`src/rtl/clk_gate_pkg.sv`:
```
// ----------------------------------------------------------------------------
// clk_gate_pkg
// Shared types and constants for the per-domain clock/operand gate-enable
// controller (clk_gate_en_ctrl) and its channel sub-module (clk_gate_chan).
//
// Contents:
//   gate_state_e : per-channel state (ST_ON, ST_OFF, ST_WAKE), 2-bit encoded
//   STATS_W      : width of each per-channel OFF-cycle statistics counter,
//                  used only when CLK_GATE_STATS_EN is defined
// ----------------------------------------------------------------------------
package clk_gate_pkg;

    typedef enum logic [1:0] {
        ST_ON   = 2'd0,
        ST_OFF  = 2'd1,
        ST_WAKE = 2'd2
    } gate_state_e;

    localparam int STATS_W = 32;

endpackage : clk_gate_pkg

```
`src/rtl/clk_gate_chan.sv`:
```
// ----------------------------------------------------------------------------
// clk_gate_chan
// One gated domain: ON/OFF/WAKE state machine with a shared idle/wake counter.
// The enable drops after idle_thr consecutive idle samples and comes back
// WAKE_CYCLES+1 edges after activity (or force_on) is seen while OFF.
//
// Optional feature macro: CLK_GATE_STATS_EN
//   When defined, adds a saturating count of cycles spent in OFF
//   (off_cycles) and a synchronous clear (stats_clr, clear wins).
//
// Ports:
//   clk        in   clock
//   rst_n      in   asynchronous active-low reset (returns to ON, en=1)
//   act        in   activity for this domain
//   force_on   in   bring the domain up and keep it up
//   idle_thr   in   idle threshold; 0 disables gating
//   en         out  registered enable to the AND2 gate (1 = pass)
//   off        out  registered, 1 while in OFF
//   in_wake    out  registered, 1 while in WAKE
//   stats_clr  in   (CLK_GATE_STATS_EN) clear the OFF-cycle counter
//   off_cycles out  (CLK_GATE_STATS_EN) saturating OFF-cycle counter
// ----------------------------------------------------------------------------
module clk_gate_chan
    import clk_gate_pkg::*;
#(
    parameter int CNT_W       = 8,
    parameter int WAKE_CYCLES = 2
) (
    input  logic               clk,
    input  logic               rst_n,
    input  logic               act,
    input  logic               force_on,
    input  logic [CNT_W-1:0]   idle_thr,
    output logic               en,
    output logic               off,
    output logic               in_wake
`ifdef CLK_GATE_STATS_EN
    ,
    input  logic               stats_clr,
    output logic [STATS_W-1:0] off_cycles
`endif
);

    localparam logic [CNT_W-1:0] CNT_MAX   = '1;
    localparam logic [CNT_W-1:0] WAKE_LAST = CNT_W'(WAKE_CYCLES - 1);

    gate_state_e      state_reg;
    logic [CNT_W-1:0] cnt_reg;
    logic             en_reg;
    logic             off_reg;
    logic             wake_reg;

    logic [CNT_W-1:0] thr_m1;
    logic             wake_req;
    logic             gate_hit;

    assign thr_m1   = idle_thr - CNT_W'(1);
    assign wake_req = act | force_on;
    // ">=" rather than "==" so that lowering the threshold below the current
    // idle count still gates on the next idle edge instead of waiting for a
    // counter wrap that never happens (the counter saturates).
    assign gate_hit = (idle_thr != '0) && (cnt_reg >= thr_m1);

    always_ff @(posedge clk or negedge rst_n) begin
        if (!rst_n) begin
            state_reg <= ST_ON;
            cnt_reg   <= '0;
            en_reg    <= 1'b1;
            off_reg   <= 1'b0;
            wake_reg  <= 1'b0;
        end else begin
            case (state_reg)
                ST_ON: begin
                    // act (or force_on) on the would-be gating edge wins.
                    if (wake_req) begin
                        cnt_reg <= '0;
                    end else if (gate_hit) begin
                        state_reg <= ST_OFF;
                        cnt_reg   <= '0;
                        en_reg    <= 1'b0;
                        off_reg   <= 1'b1;
                    end else if (cnt_reg != CNT_MAX) begin
                        cnt_reg <= cnt_reg + CNT_W'(1);
                    end
                end
                ST_OFF: begin
                    if (wake_req) begin
                        state_reg <= ST_WAKE;
                        cnt_reg   <= '0;
                        off_reg   <= 1'b0;
                        wake_reg  <= 1'b1;
                    end
                end
                ST_WAKE: begin
                    // Inputs are ignored here: a wake-up always runs to completion.
                    if (cnt_reg == WAKE_LAST) begin
                        state_reg <= ST_ON;
                        cnt_reg   <= '0;
                        en_reg    <= 1'b1;
                        wake_reg  <= 1'b0;
                    end else if (cnt_reg != CNT_MAX) begin
                        cnt_reg <= cnt_reg + CNT_W'(1);
                    end
                end
                default: begin
                    state_reg <= ST_ON;
                    cnt_reg   <= '0;
                    en_reg    <= 1'b1;
                    off_reg   <= 1'b0;
                    wake_reg  <= 1'b0;
                end
            endcase
        end
    end

    assign en      = en_reg;
    assign off     = off_reg;
    assign in_wake = wake_reg;

`ifdef CLK_GATE_STATS_EN
    logic [STATS_W-1:0] off_cnt_reg;

    always_ff @(posedge clk or negedge rst_n) begin
        if (!rst_n) begin
            off_cnt_reg <= '0;
        end else if (stats_clr) begin
            off_cnt_reg <= '0;
        end else if ((state_reg == ST_OFF) && (off_cnt_reg != '1)) begin
            off_cnt_reg <= off_cnt_reg + STATS_W'(1);
        end
    end

    assign off_cycles = off_cnt_reg;
`endif

endmodule : clk_gate_chan

```
`src/rtl/clk_gate_en_ctrl.sv`:
```
// ----------------------------------------------------------------------------
// clk_gate_en_ctrl
// Per-domain gate-enable controller driving the in2 operand of a WIDTH-bit
// AND2 gate array (en_out[i] -> in2[i]; in1[i] carries the domain clock/data).
// Holds the programmable idle threshold, runs the config handshake and
// instantiates one clk_gate_chan per domain.
//
// Optional feature macro: CLK_GATE_STATS_EN
//   When defined, adds stats_clr input and off_cycles output (one saturating
//   32-bit OFF-cycle counter per channel, channel i at [32*i +: 32]).
//
// Ports:
//   clk         in   clock
//   rst_n       in   asynchronous active-low reset
//   act         in   per-domain activity [WIDTH]
//   force_on    in   global request to bring all domains up and hold them up
//   cfg_valid   in   idle-threshold write request
//   cfg_idle    in   new idle threshold [CNT_W]
//   cfg_ready   out  write accepted when cfg_valid && cfg_ready
//   en_out      out  registered enables to the AND2 array [WIDTH]
//   off_status  out  1 while the domain is in OFF [WIDTH]
// ----------------------------------------------------------------------------
module clk_gate_en_ctrl
    import clk_gate_pkg::*;
#(
    parameter int WIDTH        = 1,
    parameter int CNT_W        = 8,
    parameter int IDLE_DEFAULT = 16,
    parameter int WAKE_CYCLES  = 2
) (
    input  logic                     clk,
    input  logic                     rst_n,
    input  logic [WIDTH-1:0]         act,
    input  logic                     force_on,
    input  logic                     cfg_valid,
    input  logic [CNT_W-1:0]         cfg_idle,
    output logic                     cfg_ready,
    output logic [WIDTH-1:0]         en_out,
    output logic [WIDTH-1:0]         off_status
`ifdef CLK_GATE_STATS_EN
    ,
    input  logic                     stats_clr,
    output logic [WIDTH*STATS_W-1:0] off_cycles
`endif
);

    logic [CNT_W-1:0] idle_thr_reg;
    logic [WIDTH-1:0] in_wake;

    // The threshold is not written while any channel is waking, so a
    // wake-up in flight never sees its surroundings change under it.
    // in_wake is registered and resets asynchronously, so cfg_ready is 1
    // as soon as reset asserts.
    assign cfg_ready = ~|in_wake;

    always_ff @(posedge clk or negedge rst_n) begin
        if (!rst_n) begin
            idle_thr_reg <= CNT_W'(IDLE_DEFAULT);
        end else if (cfg_valid && cfg_ready) begin
            idle_thr_reg <= cfg_idle;
        end
    end

    generate
        for (genvar gi = 0; gi < WIDTH; gi++) begin : g_chan
            clk_gate_chan #(
                .CNT_W       (CNT_W),
                .WAKE_CYCLES (WAKE_CYCLES)
            ) u_chan (
                .clk        (clk),
                .rst_n      (rst_n),
                .act        (act[gi]),
                .force_on   (force_on),
                .idle_thr   (idle_thr_reg),
                .en         (en_out[gi]),
                .off        (off_status[gi]),
                .in_wake    (in_wake[gi])
`ifdef CLK_GATE_STATS_EN
                ,
                .stats_clr  (stats_clr),
                .off_cycles (off_cycles[gi*STATS_W +: STATS_W])
`endif
            );
        end
    endgenerate

endmodule : clk_gate_en_ctrl
```
`config.mk`:
```
export PLATFORM = ihp-sg13g2
export DESIGN_NAME = clk_gate_en_ctrl
export DESIGN_NICKNAME = d
export VERILOG_FILES = /design/src/rtl/clk_gate_pkg.sv /design/src/rtl/clk_gate_chan.sv /design/src/rtl/clk_gate_en_ctrl.sv
export SDC_FILE = /design/constraint.sdc
export NUM_CORES = 1
export LEC_CHECK = 0
export ABC_AREA = 1
export BUFFER_PORTS_ARGS = -buffer_cell sg13g2_buf_1
export CORE_ASPECT_RATIO = 0.8
export CORE_MARGIN = 17
export CORE_UTILIZATION = 30
export CTS_CLUSTER_SIZE = 5
export DETAILED_ROUTE_END_ITERATION = 6
export PLACE_DENSITY_LB_ADDON = 0.25
export SLEW_MARGIN = 10
export SYNTH_ARGS = -nofsm -noshare
export SYNTH_HDL_FRONTEND = slang
export SYNTH_SLANG_ARGS = --single-unit
export TNS_END_PERCENT = 1
```
`constraint.sdc`:
```
create_clock -name clk -period 2 [get_ports clk]
set_clock_uncertainty 0.1 [all_clocks]
set_input_delay 0.1 -clock clk [delete_from_list [all_inputs] [get_ports clk]]
set_output_delay 0.1 -clock clk [all_outputs]
set_load 0.02 [all_outputs]
```
Word level (Yosys, flattened, before mapping)
Index checks and enable logic that the tools add are counted.

Add/sub/neg operators: 2. $lt $le $gt $ge: 1. Equal/unequal tests: 8. Muxes and demuxes: 22. Bitwise operators: 4. Reductions and logical operators: 9.

Operators by type and width (number): 8-bit 2-to-1 mux (5); 8-bit case mux with 3 select lines (1); 4-bit AND reduction (3); 1-bit case mux with 3 select lines (3); 8-bit by 1-bit adder with 8-bit output (second input constant) (1); 8-bit by 1-bit == test with 1-bit output (second input constant) (1); 8-bit greater-or-equal comparator (1); 1-bit 2-to-1 mux (8); 2-bit 2-to-1 mux (4); 8-bit inequality test (second input constant) (1); 8-bit nonzero test (1); 8-bit by 1-bit subtractor with 8-bit output (second input constant) (1); 2-bit by 1-bit inequality test with 1-bit output (second input constant) (3); 2-bit case mux with 3 select lines (1); 1-bit NOT (3); 3-bit AND reduction (1); 2-bit by 1-bit == test with 1-bit output (second input constant) (1); 2-bit == test (second input constant) (1); 1-bit logical AND (2); 2-bit logical NOT (1); 2-bit inequality test (second input constant) (1); 1-bit logical NOT (1); 1-bit OR (1).

Register bits: 21. Input port bits: 13. Output and inout port bits: 3. Logic and storage cells: 52.

Logic depth before layout (Yosys ltp)
Gate-level depths: netlist (run 1).

Word-level depth: 6. Gate-level depth with buffers: 16. Mapped depth without buffers: 16.

By module
A second synthesis (run 1) with hierarchy kept.

Cells, all modules: 184. Area, all modules: 2376.8 µm².

Modules (own cells, without submodules): clk_gate_chan (times used 1, cells an instance 148, area an instance 1718.2 µm², seq. area each 636.9 µm²); clk_gate_en_ctrl (times used 1, cells an instance 36, area an instance 658.6 µm², seq. area each 391.9 µm²).

Worst setup path before layout (run 1)
Ideal clock, no wire load.

Path kind: flip-flop to flip-flop. From: register idle_thr_reg[0]. To: register g_chan[0].u_chan.cnt_reg[0]. Library setup time: 0.117 ns. Data arrival time: 1.079 ns. Required time: 1.783 ns. Slack: 0.703 ns. Stages on the path, launching flop included: 16. Buffers on the path: 0. Clock period less this slack: 1.297 ns. Cells stage by stage: dfrbpq_1 nor2_2 nand3_1 nand2_1 nand2_2 a21oi_2 nand2_1 nand2_1 nand2_2 nand2_2 nand2_2 nand2_2 nand3_1 nand2_2 nand2_1 nand2_1.

Longest elaborated chain between the ends: 6. Elaborated cells on any way between the ends: 7. Those cells by class: add/sub: 1; order compare: 1; mux: 3; reduce/logical: 2.

RTL lines: start: declaration (RTL line clk_gate_en_ctrl.sv:47) `logic [CNT_W-1:0] idle_thr_reg;`; start signal: assignment (RTL line clk_gate_en_ctrl.sv:58) `idle_thr_reg <= CNT_W'(IDLE_DEFAULT);`; start signal: assignment (RTL line clk_gate_en_ctrl.sv:60) `idle_thr_reg <= cfg_idle;`; 8-bit by 1-bit subtractor with 8-bit output (RTL line clk_gate_chan.sv:57) `assign thr_m1 = idle_thr - CNT_W'(1);`; 8-bit greater-or-equal comparator (RTL line clk_gate_chan.sv:62) `assign gate_hit = (idle_thr != '0) && (cnt_reg >= thr_m1);`; 1-bit logical AND (*) (RTL line clk_gate_chan.sv:62); 8-bit 2-to-1 mux (*) (RTL line clk_gate_chan.sv:77) `end else if (gate_hit) begin`; 8-bit 2-to-1 mux (*) (RTL line clk_gate_chan.sv:75) `if (wake_req) begin`; 8-bit case mux with 3 select lines (*) (RTL line clk_gate_chan.sv:72) `case (state_reg)`; end signal: assignment (RTL line clk_gate_chan.sv:83) `cnt_reg <= cnt_reg + CNT_W'(1);`; end signal: assignment (RTL line clk_gate_chan.sv:102) `cnt_reg <= cnt_reg + CNT_W'(1);`; end: declaration (RTL line clk_gate_chan.sv:48) `logic [CNT_W-1:0] cnt_reg;`.

Every way passes the cells marked *; elsewhere a longest branch is shown, timed or not. A chain may end at the register's enable or synchronous reset.

Final worst setup path (run 1)
From: register g_chan[0].u_chan.cnt_reg[1]. To: register g_chan[0].u_chan.cnt_reg[4].

Longest elaborated chain between the ends: 5. Elaborated cells on any way between the ends: 10. Those cells by class: add/sub: 1; order compare: 1; eq/ne: 2; mux: 5; reduce/logical: 1.

RTL lines (RTL line): 8-bit by 1-bit adder with 8-bit output, or another cell as far along (clk_gate_chan.sv:83, clk_gate_chan.sv:102); 8-bit 2-to-1 mux / 1-bit logical AND (equally long branches) (clk_gate_chan.sv:82, clk_gate_chan.sv:101, clk_gate_chan.sv:62); 8-bit 2-to-1 mux (clk_gate_chan.sv:77); 8-bit 2-to-1 mux (clk_gate_chan.sv:75); 8-bit case mux with 3 select lines (*) (clk_gate_chan.sv:72).

Marks and branches as above.

==> impl_metrics.toml, run 1 <==
[yosys]
yosys.area_share.simple = 0.3749
syn_nets = 193
syn_area_um2 = 2270
ys_ff_latch = 21
synth_comb_area_leader = "simple AND/OR/NAND/NOR gates"
synth_compound_area_frac = 0.09033
syn_inst = 180
synth_xor_area_frac = 0.006395
synthDistinctLibCells = 17
synth_warnings = 1
synth_area_per_cell_um2 = 12.61
yosysSeqAreaShare = 0.4532
synth_mux_area_frac = 0.008793

[routing]
final_antenna_net_count = 0
routed_wl_um = 3771
vias = 1124
drtIter0Drc = 60
first_pass_iters = 4
wl_per_cell_um = 17.79
via_per_inst = 5.302
drc = 0

[final_layout]
final_util = 0.3542
multi_input_area_um2 = 1090
num-nets-final = 224
seq_area_um2 = 1029
antenna_cells = 0
fill_cells = 515
drive_gt1_frac = 0.07075
area_growth_pct = 14.39

[clock_network]
clock_sink_count = 21
ctsResizeCount = 0
cts_setup_buffers = 0
clk_pin_slew_ns = 0.04
cts_tree = "done"
cts_buffer_depth = 2
cts-root-buf = "buf_4"
cts_buffers = 5
clkLatencyLatePin_ns = 0.19
cts_max_level = 2

[critical_path]
slowest_stage = "dfrbpq_1"
critical_path_required_ns = 1.97
cp_num_buf_inv = 1
critPathKind = "reg2reg"
rrSetupSlack_ns = 0.53
worstPathArrival_ns = 1.44
worstSetupStartpointType = "flip-flop"
critPathMaxFanout = 6
critical_path.top_delay_family = "simple AND/OR/NAND/NOR gates"
crit_top_cell = "nand2_1"
cpPeakStageDelay_ns = 0.23
critPathCaptureType = "flip-flop"
crit_chain = "nand2_1 > nor3_1 > nand2_1 > nor2_1 > inv_1 > nor2_1 > nand2_1 > o21ai_1 > nand2_1 > nand2_1"

[floorplan]
dieArea_um2 = 14670
start_util = 0.3097
taps = 0
rows = 20
die_w_um = 131.3
pin_count = 16
core_area_um2 = 7330
dieHeight_um = 111.8

[placement]
numPortBuffers = 15
dpl.hpwl_um = 2980
place_congestion = 0.4837

[power_and_ir_drop]
p_leak_nw = 299.6
max-vdd-ir-drop_uv = 3708
p_per_area_nw_per_um2 = 337.7

[flow_run]
drv_cap = 0

[timing]
max_freq_ghz = 0.6809
rsz0062_at_grt = "no"
tightest_slew_ns = 0.2333
drv_fanout = 0
finalCritPeriodShare = 0.7343
setup_tns_ns = 0
min_period_ns = 1.469
finalSetupViolations = 0
slew_violations = 0
hold_slack_ns = 0.02139
slew_headroom = 0.9069
hold_viol = 0

[grt]
antenna_found_initial = 0
grt_first_pass_wirelength_um = 6652
grt_use_total = 0.04005
first_global_vias = 1182
gr-total-overflow = 0
grt_max_degree = 9

[outcome]
status = "finished clean"

[hold_path]
holdCritPathClass = "in2reg"
-- power breakdown --
group          switching (mW)  internal [mW]
Clock                  0.0988         0.0967
Combinational          0.0478         0.0340
Sequential             0.0106          0.589
Total                   0.157          0.719
-- final timing paths --
kind | startpoint | endpoint | cells after the start
min in group asynchronous | rst_n | g_chan[0].u_chan.off | 1
worst min-delay path | cfg_idle[0] | idle_thr_reg[0] | 2
worst max register to register | g_chan[0].u_chan.cnt_reg[1] | g_chan[0].u_chan.cnt_reg[4] | 10
worst min register to register | g_chan[0].u_chan.en | g_chan[0].u_chan.en | 2
max in group asynchronous | rst_n | g_chan[0].u_chan.cnt_reg[2] | 2
worst max-delay path | g_chan[0].u_chan.cnt_reg[1] | g_chan[0].u_chan.cnt_reg[4] | 10
-- area by class of cell --
cell class                      instances  share of cell area
Clock inverter                          3            0.006289
Timing Repair Buffer                   26             0.09713
Inverter                               25             0.05241
Multi-Input combinational cell        132              0.4200
Sequential cell                        21              0.3962
Clock buffer                            5             0.02795
-- metal layers --
layer	up-vias	wire length (um)	part of all wire	global-route usage
Metal3	10	1927	0.51	0.07220
Metal1	643	-	-	-
Metal5	-	0	0	0
Metal2	471	1816	0.48	0.09007
Metal4	0	27	0.0072	0
-- stage by stage --
stage,setup WS [ns],instances,instance area [um^2],power (mW)
finish,0.5313,212,2596,0.8769
global route,0.2922,212,2596,0.9210
CTS,0.5166,212,2596,0.8861
detailed placement,0.5338,197,2393,0.6813
global placement,0.5503,197,2393,0.6811
floorplan,0.7031,180,2270,0.6550
-- cell usage after synthesis --
| cell type | number | area share |
|---|---|---|
| a21oi_1 | 12 | 0.048 |
| a21oi_2 | 1 | 0.0064 |
| nand2b_1 | 3 | 0.012 |
| nand3_1 | 4 | 0.016 |
| mux2_2 | 1 | 0.0088 |
| buf_1 | 2 | 0.0064 |
| nor3_1 | 4 | 0.016 |
| inv_1 | 25 | 0.060 |
| dfrbpq_1 | 21 | 0.45 |
| nor2_2 | 2 | 0.0096 |
| xnor2_1 | 1 | 0.0064 |
| nor2_1 | 30 | 0.096 |
| nor4_1 | 2 | 0.0096 |
| o21ai_1 | 9 | 0.036 |
| nand2_2 | 6 | 0.029 |
| nand2_1 | 54 | 0.17 |
| nand4_1 | 3 | 0.014 |
-- placed cells by master, fill, tap and decap left out, types with 2 or more instances in the layout --
| master | count |
|---|---|
| nor4_1 | 2 |
| buf_4 | 5 |
| nand2b_1 | 3 |
| a21oi_1 | 12 |
| buf_1 | 19 |
| nand3_1 | 4 |
| nand2_1 | 54 |
| o21ai_1 | 9 |
| nor3_1 | 4 |
| nand4_1 | 3 |
| inv_1 | 28 |
| nor2_2 | 2 |
| nor2_1 | 30 |
| dfrbpq_1 | 21 |
| dlygate4sd3_1 | 7 |
| nand2_2 | 6 |
-- what timing repair did --
item	4_1_cts	5_1_grt
hold buffers	7	0
endpoints found under the hold margin	7	0
endpoints found under the setup margin	0	0
-- cells by family (layout without fill, tap and decap cells) --
| family | after synthesis | in the layout |
|---|---|---|
| compound gates | 22 | 22 |
| buf+inv | 27 | 59 |
| simple gates | 108 | 108 |
| mux | 1 | 1 |
| flops | 21 | 21 |
| xor+xnor | 1 | 1 |
Note: power is estimated with default switching activity, not from simulation.
==> run 2: changes to the inputs <==
==> constraint.sdc (replaced) <==
create_clock -name clk -period 1.2 [get_ports clk]
set_clock_uncertainty 0.1 [all_clocks]
set_input_delay 0.06 -clock clk [delete_from_list [all_inputs] [get_ports clk]]
set_output_delay 0.06 -clock clk [all_outputs]
set_load 0.02 [all_outputs]
==> impl_metrics.toml, run 2 (synthesis gave the netlist of run 1 again) <==
[outcome]
status = "complete, but fails checks"
violations = "setup timing"

[final_layout]
antenna_cells = 0
drive_gt1_frac = 0.1613
mostFrequentLayoutCell = "buf_1"
num-nets-final = 260
final_cells = 248
area_growth_pct = 31.25
final_cell_mix = "48 x buf_1, 43 x nand2_1, 28 x nor2_1"

[grt]
grt_first_pass_wirelength_um = 6890
gr-total-overflow = 0
grt_max_degree = 9
first_global_vias = 1296
antenna_found_initial = 0
grt_use_total = 0.04193

[flow_run]
drv_cap = 0

[floorplan]
start_util = 0.3097
core_area_um2 = 7330
pin_count = 16
rows = 20
taps = 0
die_w_um = 131.3
dieArea_um2 = 14670
dieHeight_um = 111.8

[placement]
placed_cells = 228
place_congestion = 0.4830
numPortBuffers = 15
dpl.hpwl_um = 3154

[timing]
tightest_slew_ns = 0.2228
finalSetupViolations = 11
slew_headroom = 0.9111
slew_violations = 0
min_period_ns = 1.445
setup_tns_ns = -2.389
max_freq_ghz = 0.6918
drv_fanout = 0
hold_viol = 0
rsz0062_at_grt = "yes"
fin_ws_ns = -0.2454
finalCritPeriodShare = 1.205
hold_slack_ns = 0.06632

[routing]
drtIter0Drc = 18
drc = 0
wl_per_cell_um = 16.35
first_pass_iters = 2
vias = 1238
final_antenna_net_count = 0
routed_wl_um = 4056
via_per_inst = 4.992

[clock_network]
clkLatencyLatePin_ns = 0.19
clk_pin_slew_ns = 0.05
clock_sink_count = 21
cts_buffers = 5
cts_max_level = 2
cts_tree = "done"
cts-root-buf = "buf_4"
cts_buffer_depth = 2

[critical_path]
slowest_stage = "dfrbpq_2"
worstSetupStartpointType = "flip-flop"
cpPeakStageDelay_ns = 0.20
r2r_cells = 14
critPathMaxFanout = 4
worstPathArrival_ns = 1.42
crit_chain = "nor3_2 > nand4_1 > nand2_1 > nand2_2 > a21oi_2 > nand2_2 > nand2_2 > nand2_2 > nand2_2 > nand3_1 > nand2_2 > buf_8 > nand2_1 > nand2_1"
crit_top_cell = "nand2_2"
critPathCaptureType = "flip-flop"
critical_path_required_ns = 1.18
critPathKind = "reg2reg"

[power_and_ir_drop]
p_sw_frac = 0.1847
switchingPower_mw = 0.2795
p_per_area_nw_per_um2 = 508.0
power.clock.fraction = 0.216
internal_power_mw = 1.234
combPwrFrac = 0.122
pwr-share-seq = 0.662
max-vdd-ir-drop_uv = 6034
p_leak_nw = 285.8

[hold_path]
holdCritPathClass = "in2async"
[run 2: metrics by stage]
step | power (mW) | setup WS, ns | util | area (um^2)
floorplan | 1.094 | -0.08916 | - | 2273
global placement | 1.164 | -0.2783 | 0.3594 | 2635
detailed placement | 1.163 | -0.2763 | 0.3594 | 2635
CTS | 1.515 | -0.2349 | 0.3943 | 2890
global route | 1.588 | -0.3705 | 0.4064 | 2979
finish | 1.513 | -0.2454 | 0.4064 | 2979
[run 2: path summary, 6_finish.rpt]
kind	slack, ns	endpoint	from
max reg2reg	-0.25	g_chan[0].u_chan.cnt_reg[4]	idle_thr_reg[2]
min reg2reg	0.19	g_chan[0].u_chan.off	g_chan[0].u_chan.off
max	-0.25	g_chan[0].u_chan.cnt_reg[4]	idle_thr_reg[2]
min	0.07	g_chan[0].u_chan.state_reg[0]	rst_n
max in group asynchronous	0.71	g_chan[0].u_chan.cnt_reg[2]	rst_n
min in group clk	0.07	idle_thr_reg[4]	cfg_valid
[run 2: critical path, delay by kind of cell (launching register included)]
| family | cells | cell delay (ns) |
|---|---|---|
| and+or+nand+nor | 12 | 0.85 |
| DFF | 1 | 0.20 |
| buffers and inverters | 1 | 0.09 |
| AOI/OAI and AO/OA | 1 | 0.08 |
[run 2: metal layers]
metal   global-route usage  wire length, um
Metal2             0.08941             1945
Metal5                   0                0
Metal3             0.07916             2081
Metal4                   0               28
[run 2: power by group through the flow]
stage,clock [mW],sequential [mW],combinational (mW)
2_1_floorplan,0,1.01,0.0840
3_3_place_gp,0,1.01,0.153
3_5_place_dp,0,1.01,0.152
4_1_cts,0.341,1.00,0.173
5_1_grt,0.375,1.00,0.210
6_report,0.327,1.00,0.185
[run 2: cell type report]
cell class / instances / area, um^2
clock inverter: 3 / 16.33
inverter: 25 / 137.9
clock buffer: 5 / 72.58
multi-input combinational: 132 / 1150
sequential: 21 / 1034
timing repair buffer: 62 / 567.9
fill: 481 / 4351
[run 2: repair_timing]
item,CTS,global route
hold buffers,8,0
setup endpoints to repair,11,11
endpoints found under the hold margin,8,0
setup buffers,2,2
resized for setup,5,14
pin swaps,4,8
==> run 3: changes to the inputs <==
--- a/config.mk
+++ b/config.mk
@@ -12,7 +12,6 @@
 export CORE_UTILIZATION = 30
 export CTS_CLUSTER_SIZE = 5
 export DETAILED_ROUTE_END_ITERATION = 6
-export PLACE_DENSITY_LB_ADDON = 0.25
 export SLEW_MARGIN = 10
 export SYNTH_ARGS = -nofsm -noshare
 export SYNTH_HDL_FRONTEND = slang
==> impl_metrics.toml, run 3 (synthesis gave the netlist of run 1 again) <==
[critical_path]
slowest_stage = "dfrbpq_2"
critPathCaptureType = "flip-flop"
critPathKind = "reg2reg"
critical_path_required_ns = 1.18
crit_top_cell = "nand2_2"
cpPeakStageDelay_ns = 0.20
crit_chain = "nor2_2 > nand3_1 > nand2_1 > nand2_2 > a21oi_2 > nand2_1 > nand2_1 > nand2_2 > nand2_2 > nand2_2 > nand2_2 > nand3_1 > nand2_2 > nand2_1 > nand2_1"
worstPathArrival_ns = 1.37
worstSetupStartpointType = "flip-flop"
critPathMaxFanout = 7

[placement]
place_congestion = 0.4702
placed_cells = 228
dp_slack_ns = -0.2429
numPortBuffers = 15
dpl.hpwl_um = 3240

[timing]
rsz0062_at_grt = "yes"
fin_ws_ns = -0.1918
hold_viol = 0
tightest_slew_ns = 0.2466
max_freq_ghz = 0.7185
hold_slack_ns = 0.07022
finalSetupViolations = 11
min_period_ns = 1.392
slew_violations = 0
drv_fanout = 0
finalCritPeriodShare = 1.160
slew_headroom = 0.9017

[power_and_ir_drop]
p_per_area_nw_per_um2 = 521.2
max-vdd-ir-drop_uv = 4630
p_leak_nw = 287.0

[routing]
wl_per_cell_um = 17.19
first_pass_iters = 4
drc = 0
drtIter0Drc = 50
via_per_inst = 5.049
vias = 1237
final_antenna_net_count = 0
routed_wl_um = 4212

[grt]
first_global_vias = 1328
grt_use_total = 0.04479
gr-total-overflow = 0
grt_max_degree = 9
antenna_found_initial = 0
grt_first_pass_wirelength_um = 7250

[clock_network]
clk_pin_slew_ns = 0.04
cts-root-buf = "buf_4"
cts_max_level = 2
cts_buffer_depth = 2
clkLatencyLatePin_ns = 0.20
cts_buffers = 5
clock_sink_count = 21
cts_tree = "done"

[final_layout]
fill_cells = 487
final_cells = 245
mostFrequentLayoutCell = "nand2_1"
final_cell_mix = "53 x nand2_1, 47 x buf_1, 28 x nor2_1"
drive_gt1_frac = 0.1143
area_growth_pct = 27.42
final_util = 0.3946
num-nets-final = 257
antenna_cells = 0

[floorplan]
core_area_um2 = 7330
taps = 0
pin_count = 16
die_w_um = 131.3
dieHeight_um = 111.8
dieArea_um2 = 14670
start_util = 0.3097
rows = 20

[outcome]
violations = "setup timing"
status = "complete, but fails checks"

[hold_path]
holdCritPathClass = "in2reg"

[flow_run]
drv_cap = 0
## run 3: cell count changes in the layout (fill, tap and decap cells not counted)
cell and delta:
dfrbpq_1 +1, a21oi_2 +1, buf_1 -1, dfrbpq_2 -1, buf_8 -2, nand2_2 -10
a21oi_1 -1, nand2_1 +10
## run 3: final cells by class
class	instances	area, um^2	share of cell area
sequential	21	1032	0.3570
clock buffer	5	72.58	0.02509
clock inverter	3	16.33	0.005646
inverter	25	137.9	0.04768
timing repair buffer	59	513.5	0.1775
multi-input combinational	132	1119	0.3871
## run 3: metal layers
layer   GRT usage  share of wire  routed length [um]
Metal4          0          0.012                  49
Metal5          0              0                   0
Metal3    0.08059           0.48                2041
Metal2     0.1010           0.50                2121
## run 3: where the power goes
part           internal [mW]  switching [mW]  total (mW)
Combinational         0.0763          0.0938       0.170
Clock                  0.161           0.175       0.337
Sequential             0.983          0.0173        1.00
## run 3: timing repair
action	CTS	global route
hold buffers	8	0
pin swaps	3	4
endpoints found under the hold margin	8	0
setup buffers	1	0
endpoints found under the setup margin	11	11
gates resized for setup	4	3
## run 3: worst paths after layout
kind / cells after the start / startpoint / slack, ns / to
max: 15 / idle_thr_reg[0] / -0.19 / g_chan[0].u_chan.cnt_reg[0]
min: 5 / force_on / 0.07 / g_chan[0].u_chan.state_reg[1]
max reg2reg: 15 / idle_thr_reg[0] / -0.19 / g_chan[0].u_chan.cnt_reg[0]
min reg2reg: 2 / g_chan[0].u_chan.en / 0.19 / g_chan[0].u_chan.en
max in group asynchronous: 2 / rst_n / 0.66 / idle_thr_reg[1]
min in group asynchronous: 1 / rst_n / 0.10 / g_chan[0].u_chan.cnt_reg[7]
## run 3: through the flow
| stage | instance area [um^2] | total power, mW | TNS, ns |
|---|---|---|---|
| after floorplan | 2273 | 1.094 | -0.7948 |
| after global placement | 2635 | 1.159 | -2.414 |
| final | 2892 | 1.507 | -1.985 |
| after detailed placement | 2635 | 1.160 | -2.309 |
| after CTS | 2881 | 1.515 | -2.072 |
| after global routing | 2892 | 1.570 | -3.857 |
## run 3: critical path, delay by kind of cell, from the launching register on
family / cells / cell delay (ns)
AND/OR/NAND/NOR: 14 / 0.91
flip-flops: 1 / 0.20
AO/OA/AOI/OAI: 1 / 0.06
